[src/rtl/arbiter_pkg.sv]
// Shared types and helpers for the N-channel round-robin mutex arbiter.
package arbiter_pkg;

    typedef enum logic [1:0] {
        ST_IDLE = 2'd0,
        ST_OWN  = 2'd1,
        ST_GAP  = 2'd2
    } state_t;

    // Round-robin successor of a channel index, wrapping from n-1 back to 0.
    function automatic int rr_next(input int ptr, input int n);
        return (ptr + 1 >= n) ? 0 : ptr + 1;
    endfunction

endpackage

[src/rtl/rr_pick.sv]
// Combinational round-robin picker: rotate the eligible vector so ptr sits at
// bit 0, take the lowest set bit, then rotate the index back.
module rr_pick #(
    parameter int N   = 4,
    parameter int IDW = $clog2(N)
) (
    input  logic [N-1:0]   elig,
    input  logic [IDW-1:0] ptr,
    output logic [N-1:0]   win,
    output logic [IDW-1:0] win_id
);

    logic [2*N-1:0] w_dbl;
    logic [N-1:0]   w_rot;
    logic [IDW-1:0] w_off;
    logic           w_found;
    logic [IDW:0]   w_sum;
    logic [IDW:0]   w_wrap;

    assign w_dbl = {elig, elig};
    assign w_rot = w_dbl[int'(ptr) +: N];

    always_comb begin
        w_off   = '0;
        w_found = 1'b0;
        for (int k = 0; k < N; k++) begin
            if (!w_found && w_rot[k]) begin
                w_found = 1'b1;
                w_off   = IDW'(k);
            end
        end
    end

    assign w_sum  = {1'b0, ptr} + {1'b0, w_off};
    assign w_wrap = w_sum - (IDW+1)'(N);

    always_comb begin
        win_id = '0;
        win    = '0;
        if (w_found) begin
            win_id = (w_sum >= (IDW+1)'(N)) ? w_wrap[IDW-1:0] : w_sum[IDW-1:0];
            win    = N'(1) << win_id;
        end
    end

endmodule

[src/rtl/arbiter_n_mutex.sv]
// N-channel mutex: round-robin grant, held until release, one-cycle dead gap,
// optional hold timeout that revokes and locks a stuck owner.
//   state   | meaning
//   ST_IDLE | no grant, arbitrate every cycle
//   ST_OWN  | exactly one grant bit high, owner in r_grant_id
//   ST_GAP  | single dead cycle between owners, arbitrate for the next one
module arbiter_n_mutex
    import arbiter_pkg::*;
#(
    parameter int N        = 4,
    parameter int HOLD_MAX = 0,
    parameter int IDW      = $clog2(N)
) (
    input  logic           clk,
    input  logic           rst_n,
    input  logic [N-1:0]   req,
    output logic [N-1:0]   grant,
    output logic [IDW-1:0] grant_id,
    output logic           busy,
    output logic           timeout
);

    localparam int CW = (HOLD_MAX > 0) ? $clog2(HOLD_MAX + 1) : 1;
    localparam logic [CW-1:0] HOLD_TC  = CW'((HOLD_MAX > 0) ? HOLD_MAX - 1 : 0);
    localparam logic [CW-1:0] HOLD_SAT = CW'(HOLD_MAX);

    state_t         r_state;
    state_t         w_state_nxt;
    logic [N-1:0]   r_grant;
    logic [N-1:0]   w_grant_nxt;
    logic [IDW-1:0] r_grant_id;
    logic [IDW-1:0] w_grant_id_nxt;
    logic [IDW-1:0] r_ptr;
    logic [IDW-1:0] w_ptr_nxt;
    logic [N-1:0]   r_lock;
    logic [N-1:0]   w_lock_nxt;
    logic [CW-1:0]  r_cnt;
    logic [CW-1:0]  w_cnt_nxt;
    logic           r_timeout;
    logic           w_timeout_nxt;

    logic [N-1:0]   w_elig;
    logic [N-1:0]   w_win;
    logic [IDW-1:0] w_win_id;

    assign w_elig = req & ~r_lock;

    rr_pick #(
        .N   (N),
        .IDW (IDW)
    ) u_pick (
        .elig   (w_elig),
        .ptr    (r_ptr),
        .win    (w_win),
        .win_id (w_win_id)
    );

    always_ff @(posedge clk or negedge rst_n) begin
        if (!rst_n) begin
            r_state    <= ST_IDLE;
            r_grant    <= '0;
            r_grant_id <= '0;
            r_ptr      <= '0;
            r_lock     <= '0;
            r_cnt      <= '0;
            r_timeout  <= 1'b0;
        end else begin
            r_state    <= w_state_nxt;
            r_grant    <= w_grant_nxt;
            r_grant_id <= w_grant_id_nxt;
            r_ptr      <= w_ptr_nxt;
            r_lock     <= w_lock_nxt;
            r_cnt      <= w_cnt_nxt;
            r_timeout  <= w_timeout_nxt;
        end
    end

    always_comb begin
        w_state_nxt    = r_state;
        w_grant_nxt    = r_grant;
        w_grant_id_nxt = r_grant_id;
        w_ptr_nxt      = r_ptr;
        // A lock survives only while its request stays high.
        w_lock_nxt     = r_lock & req;
        w_cnt_nxt      = r_cnt;
        w_timeout_nxt  = 1'b0;

        case (r_state)
            ST_IDLE, ST_GAP: begin
                if (|w_elig) begin
                    w_state_nxt    = ST_OWN;
                    w_grant_nxt    = w_win;
                    w_grant_id_nxt = w_win_id;
                    w_ptr_nxt      = IDW'(rr_next(int'(w_win_id), N));
                    w_cnt_nxt      = '0;
                end else begin
                    w_state_nxt    = ST_IDLE;
                    w_grant_nxt    = '0;
                    w_grant_id_nxt = '0;
                end
            end
            ST_OWN: begin
                // Release is tested first so a coincident timeout is a plain release.
                if (!req[r_grant_id]) begin
                    w_state_nxt    = ST_GAP;
                    w_grant_nxt    = '0;
                    w_grant_id_nxt = '0;
                end else if ((HOLD_MAX > 0) && (r_cnt == HOLD_TC)) begin
                    w_state_nxt              = ST_GAP;
                    w_grant_nxt              = '0;
                    w_grant_id_nxt           = '0;
                    w_timeout_nxt            = 1'b1;
                    w_lock_nxt[r_grant_id]   = 1'b1;
                end else if (r_cnt != HOLD_SAT) begin
                    w_cnt_nxt = r_cnt + 1'b1;
                end
            end
            default: begin
                w_state_nxt    = ST_IDLE;
                w_grant_nxt    = '0;
                w_grant_id_nxt = '0;
            end
        endcase
    end

    assign grant    = r_grant;
    assign grant_id = r_grant_id;
    assign busy     = |r_grant;
    assign timeout  = r_timeout;

endmodule

[config.mk]
export PLATFORM = ihp-sg13g2
export DESIGN_NAME = arbiter_n_mutex
export DESIGN_NICKNAME = d
export VERILOG_FILES = /design/src/rtl/arbiter_pkg.sv /design/src/rtl/rr_pick.sv /design/src/rtl/arbiter_n_mutex.sv
export SDC_FILE = /design/constraint.sdc
export NUM_CORES = 1
export LEC_CHECK = 0
export BUFFER_PORTS_ARGS = -buffer_cell sg13g2_buf_2
export CAP_MARGIN = 10
export CORE_AREA = 22 22 85 88
export CTS_CLUSTER_SIZE = 7
export DETAILED_ROUTE_END_ITERATION = 7
export DIE_AREA = 0 0 107 110
export REMOVE_ABC_BUFFERS = 1
export SLEW_MARGIN = 20
export SYNTH_ARGS = -nofsm -noshare
export SYNTH_HDL_FRONTEND = slang
export SYNTH_SLANG_ARGS = --single-unit
[constraint.sdc]
create_clock -name clk -period 1.23 [get_ports clk]
set_input_delay 0.369 -clock clk [delete_from_list [all_inputs] [get_ports clk]]
set_output_delay 0.369 -clock clk [all_outputs]
set_load 0.01 [all_outputs]
## After elaboration in Yosys (flattened, before gate mapping)

Cells that the tools add are included.

- Flip-flop bits (word level): 14
- Input port bits: 6
- Output and inout bits: 8
- Word-level logic and storage cells: 52

- $add $sub $neg: 3
- $lt $le $gt $ge: 3
- Equality and inequality tests: 3
- Shifts and indexed selects: 2
- Mux-type cells: 22
- Bitwise gates (word level): 3
- Reduce and logical (&&, ||, !) cells: 11

Operator list:

| operator | number |
|---|---|
| $mux 2 | 8 |
| $mux 4 | 3 |
| $and 4x4->4 | 2 |
| $pmux 2 s2 | 2 |
| $pmux 4 s2 | 1 |
| $reduce_or 4->1 | 2 |
| $shiftx 8x3->4 | 1 |
| $mux 1 | 7 |
| $ge 3x3->1 const B | 2 |
| $not 4->4 | 1 |
| $shl 1x2->4 const A | 1 |
| $add 2x1->3 const B | 1 |
| $add 2x2->3 | 1 |
| $logic_and 1x1->1 | 3 |
| $logic_not 1->1 | 3 |
| $lt 2x3->1 const B | 1 |
| $bmux 1 s2 | 1 |
| $eq 2x1->1 const B | 1 |
| $eq 2x2->1 const B | 1 |
| $logic_not 2->1 | 1 |
| $ne 2x2->1 const B | 1 |
| $reduce_and 2->1 | 1 |
| $reduce_or 2->1 | 1 |
| $sub 2x1->2 const B | 1 |

## Longest topological paths before layout

- Depth after elaboration: 20
- Depth in mapped cells: 6
- Mapped depth without buffers: 5

## Cells and area by module

From an unflattened synthesis, not the netlist that was laid out.

- Cells, all modules: 80
- Area total of the unflattened synthesis: 1427.9 um2

By module, submodules not included:

| module | instances | cells each | area each (um2) | seq. area each (um2) |
|---|---|---|---|---|
| arbiter_n_mutex | 1 | 49 | 1121.3 | 685.8 |
| rr_pick | 1 | 31 | 306.6 | 0.0 |

## Worst setup path before layout

No wires, ideal clock.

- Path kind: input to register
- From: input port req[3]
- To: register r_grant[1], in the netlist grant[1]
- Setup time: 117 ps
- Arrival: 1047 ps
- Data required time: 1113 ps
- Slack: 66 ps
- Stages: 5
- Path buffers: 0
- Cell sequence: nor2b_2 a21o_1 a22oi_1 nor4_2 a21o_1

- Word-level cells in the longest chain between the ends: 19
- Elaborated cells on any way between the ends: 27
- Those cells by class: add/sub (2); order compare (1); eq/ne (1); shift (2); mux (13); bitwise (1); reduce/logical (7)

RTL lines:

| item | line | text |
|---|---|---|
| start: declaration | arbiter_n_mutex.sv:16 | `input logic [N-1:0] req,` |
| $and 4x4->4 | arbiter_n_mutex.sv:46 | `assign w_elig = req & ~r_lock;` |
| $shiftx 8x3->4 | rr_pick.sv:21 | `assign w_rot = w_dbl[int'(ptr) +: N];` |
| $mux 1 | rr_pick.sv:27 | `if (!w_found && w_rot[k]) begin` |
| $logic_not 1->1 | rr_pick.sv:27 |  |
| $logic_and 1x1->1 | rr_pick.sv:27 |  |
| $mux 1 | rr_pick.sv:27 |  |
| $logic_not 1->1 | rr_pick.sv:27 |  |
| $logic_and 1x1->1 | rr_pick.sv:27 |  |
| (+3 left out) | -- |  |
| $mux 2 | rr_pick.sv:27 |  |
| $add 2x2->3 | rr_pick.sv:34 | `assign w_sum = {1'b0, ptr} + {1'b0, w_off};` |
| $ge 3x3->1 or $sub 2x1->2 (tied branches) | rr_pick.sv:41, rr_pick.sv:35 |  |
| $mux 2 | rr_pick.sv:41 | `win_id = (w_sum >= (IDW+1)'(N)) ? w_wrap[IDW-1:0] : w_sum[IDW-1:0];` |
| $shl 1x2->4 | rr_pick.sv:42 | `win = N'(1) << win_id;` |
| $mux 4 | rr_pick.sv:40 | `if (w_found) begin` |
| $mux 4 | arbiter_n_mutex.sv:90 | `if (\|w_elig) begin` |
| $pmux 4 s2 | arbiter_n_mutex.sv:88 | `case (r_state)` |
| end signal: assignment | arbiter_n_mutex.sv:69 | `r_grant <= w_grant_nxt;` |
| end: declaration | arbiter_n_mutex.sv:29 | `logic [N-1:0] r_grant;` |

Several ways; a longest one is shown, not always the timed one. The select of a mux whose other input is x is not followed.
A chain may end at the register's enable or synchronous reset.

## Worst setup path in the final report

- From: input port req[3]
- To: register r_ptr[1]

- Word-level cells in the longest chain between the ends: 19
- Elaborated cells on any way between the ends: 25
- Those cells by class: add/sub (3); order compare (2); shift (1); mux (10); bitwise (1); reduce/logical (8)

RTL lines:

| item | line | text |
|---|---|---|
| $and 4x4->4 (*) | arbiter_n_mutex.sv:46 |  |
| $shiftx 8x3->4 | rr_pick.sv:21 |  |
| $mux 1 | rr_pick.sv:27 |  |
| $logic_not 1->1 | rr_pick.sv:27 |  |
| $logic_and 1x1->1 | rr_pick.sv:27 |  |
| $mux 1 | rr_pick.sv:27 |  |
| $logic_not 1->1 | rr_pick.sv:27 |  |
| $logic_and 1x1->1 | rr_pick.sv:27 |  |
| (+3 left out) | -- |  |
| $mux 2 | rr_pick.sv:27 |  |
| $add 2x2->3 | rr_pick.sv:34 |  |
| $ge 3x3->1 or $sub 2x1->2 (tied branches) | rr_pick.sv:41, rr_pick.sv:35 |  |
| $mux 2 | rr_pick.sv:41 |  |
| $mux 2 | rr_pick.sv:40 |  |
| $add 2x1->3 | arbiter_pkg.sv:12 | `return (ptr + 1 >= n) ? 0 : ptr + 1;` |
| $ge 3x3->1 | arbiter_pkg.sv:12 |  |
| $mux 2 | arbiter_pkg.sv:12 |  |
| end signal: assignment | arbiter_n_mutex.sv:71 | `r_ptr <= w_ptr_nxt;` |
| end: declaration | arbiter_n_mutex.sv:33 | `logic [IDW-1:0] r_ptr;` |

Mark *: on every way between the ends. The rest lies on a longest branch, timed or not.

==> metrics.yaml <==
outcome:
  status: "complete, no violations"
logic_synthesis:
  postSynthAreaPerCell_um2: 16.2
  ys_seq_area_share_pct: 48.2
  yosysWarnings: 1
  ys_ff_latch: 14
  synth-main-ff-cell: "dfrbpq_1"
  mappedNetlistArea_um2: 1420
  syn_inst: 88
  synth.distinct_cells: 23
sta:
  worstMarginPinSlew_ns: 0.206
  finalMaxSlewViolations: 0
  drv_fanout: 0
  setup_viol: 0
  finalWorstSetupSlack_ns: 0.147
  max_slew_margin_pct: 91.8
  finalCritPeriodShare_pct: 88.0
  skew_ns: 0.00322
  hold_viol: 0
  fmax_ghz: 0.924
  min_period_ns: 1.08
  grt_setup_unrepaired: "no"
routing:
  avgRoutedWirePerCell_um: 23.3
  vias: 701
  wl_metal3_um: 1280
  metal4_length_um: 0
  routed_wl_um: 2610
  postRouteAntennaNets: 0
  post-route-drc-count: 0
  wl_metal2_um: 1330
  viasPerCell: 6.26
  drt_first_pass_iters: 4
  drt_iter0_markers: 32
  dr.max_layer_used: "Metal3"
finish:
  num-nets-final: 120
  fillers: 262
  seq_area_um2: 686
  drive_gt1_share_pct: 21.4
  fin_area_um2: 1640
  num_antenna_cells: 0
  finalNonFillerCells: 112
  utilization_pct: 40.5
  syn2layout_area_growth_pct: 15.2
  multi_input_area_um2: 684
global_routing:
  grt_pass1_vias: 711
  grtUsageTotal_pct: 3.22
  grt_pass1_wl_um: 4180
  antenna_found_initial: 0
  grt_max_degree: 9
  grt-ovfl-total: 0
clocking:
  cts_max_path_buffers: 2
  clockRootBuffer: "buf_2"
  cts_tree: "done"
  cts_buffers: 3
  clock_sinks: 14
  h-tree-depth: 1
  clk_pin_slew_ns: 0.07
  cts_resized: 0
  cts_setup_buffers: 0
  holdBufCountCts: 0
  insertion_delay_ns: 0.17
worst_setup_path:
  crit_type: "in2reg"
  rrSetupSlack_ns: 0.18
  cp_top_family: "compound AO/OA/AOI/OAI gates"
  crit_slowest_cell: "a221oi_1"
  cp_cell_sequence: "buf_2 -> nor2b_2 -> buf_1 -> o21ai_1 -> a221oi_1 -> a21o_1 -> a22oi_1"
  critPathCaptureType: "flop"
  reg2regPathDepth: 5
  crit_buf_inv: 2
  r2r_start: "r_ptr[1]"
  start_kind: "input port"
  arrival_ns: 1.13
  slowest_delay_ns: 0.18
  crit_fanout: 6
  required_ns: 1.28
  r2r-end: "grant[1]"
place:
  gp_congestion: 0.509
  dpl-instance-area_um2: 1610
  pre_cts_slack_ns: -0.0431
  dp_cells: 109
  io_buffers: 12
  dp_hpwl_um: 2160
die:
  core_area_um2: 4040
  taps: 0
  fp-row-count: 17
  io_pins: 14
  start_util_pct: 35.2
  dieArea_um2: 11800
  die_x_um: 107
  die_h_um: 110
hold_path:
  min_path_type: "reg2reg"
  whs_path_depth: 1
  worstHoldEndpoint: "r_lock[0]"
  worstHoldStart: "r_lock[0]"
power_and_ir_drop:
  powerDensity_nw_per_um2: 953
  ir_drop_mv: 7.29
  p_leak_uw: 0.156
job:
  drv_cap: 0
-- cell families (layout without fill, tap and decap cells) --
family	after synthesis	after routing	synth area share, %
compound gates	31	31	21.9
other cells	1	1	0.510
flops	14	14	48.2
mux	1	1	2.68
buf+inv	7	31	3.19
simple gates	34	34	23.5
-- worst max-delay path by stage --
| stage | startpoint | endpoint | slack [ns] | cells past startpoint |
|---|---|---|---|---|
| 2_1_floorplan | req[3] | grant[1] | 0.07 | 5 |
| 3_3_place_gp | req[3] | grant[1] | -0.03 | 6 |
| 3_5_place_dp | req[3] | grant[1] | -0.04 | 6 |
| 4_1_cts | req[3] | grant[1] | 0.14 | 6 |
| 5_1_grt | req[3] | r_ptr[1] | 0.08 | 7 |
| 6_report | req[3] | r_ptr[1] | 0.15 | 7 |
-- power breakdown --
| part | switching [µW] | internal [µW] |
|---|---|---|
| registers | 92.5 | 808 |
| clock network | 83.5 | 49.1 |
| logic | 275 | 253 |
-- flip-flops by register name, summed over array words and instances, names as in the netlist --
name / flops
grant: 4
grant_id: 2
r_lock: 4
r_ptr: 2
r_state: 2
-- synth_stat cells, types with 2 or more instances --
| cell | n | area share [%] |
|---|---|---|
| a21oi_1 | 11 | 7.0 |
| nand2b_1 | 4 | 2.6 |
| a21o_1 | 4 | 3.6 |
| nor3_1 | 3 | 1.9 |
| a22oi_1 | 3 | 2.3 |
| or4_1 | 2 | 2.0 |
| nor2b_1 | 3 | 1.9 |
| nand2b_2 | 2 | 2.0 |
| nor2b_2 | 2 | 1.8 |
| inv_1 | 4 | 1.5 |
| buf_1 | 2 | 1.0 |
| o21ai_1 | 11 | 7.0 |
| and2_1 | 7 | 4.5 |
| dfrbpq_1 | 14 | 48 |
| nand2_1 | 8 | 4.1 |
-- final cells by class --
cell class | count | share of cell area [%]
multi-input cells | 66 | 41.7
inverters | 4 | 1.33
tie cells | 1 | 0.443
repair buffers | 24 | 13.0
flip-flops and latches | 14 | 41.9
clock buffers | 3 | 1.66
-- placed cells by master, fill, tap and decap left out --
cell type / instances
buf_2: 16
dfrbpq_1: 14
a21oi_1: 11
o21ai_1: 11
buf_1: 9
nand2_1: 8
and2_1: 7
nand2b_1: 4
inv_1: 4
a21o_1: 4
nor2b_1: 3
a22oi_1: 3
nor3_1: 3
or4_1: 2
nor2b_2: 2
nand2b_2: 2
buf_4: 2
mux4_1: 1
a21o_2: 1
or2_1: 1
nor4_2: 1
nor2_1: 1
a221oi_1: 1
tielo: 1
-- worst register-to-register path: stages (launching register included) --
cell      delay (ns)
dfrbpq_1        0.27
inv_1           0.16
nand2b_1        0.07
a21oi_1         0.11
nor4_2          0.18
a21o_1          0.14
-- metal layers --
layer	track usage, %	vias to the layer above
Metal5	0	-
Metal4	0	0
Metal1	-	366
Metal2	7.19	335
Metal3	5.80	0
-- stage by stage --
stage               hold slack (ns)  TNS, ns  power, µW
detailed placement            0.265   -0.131       1450
global route                  0.298        0       1660
finish                        0.284        0       1560
floorplan                     0.252        0       1220
CTS                           0.287        0       1580
global placement              0.265  -0.0472       1440
Note: power is estimated with default switching activity, not from simulation.
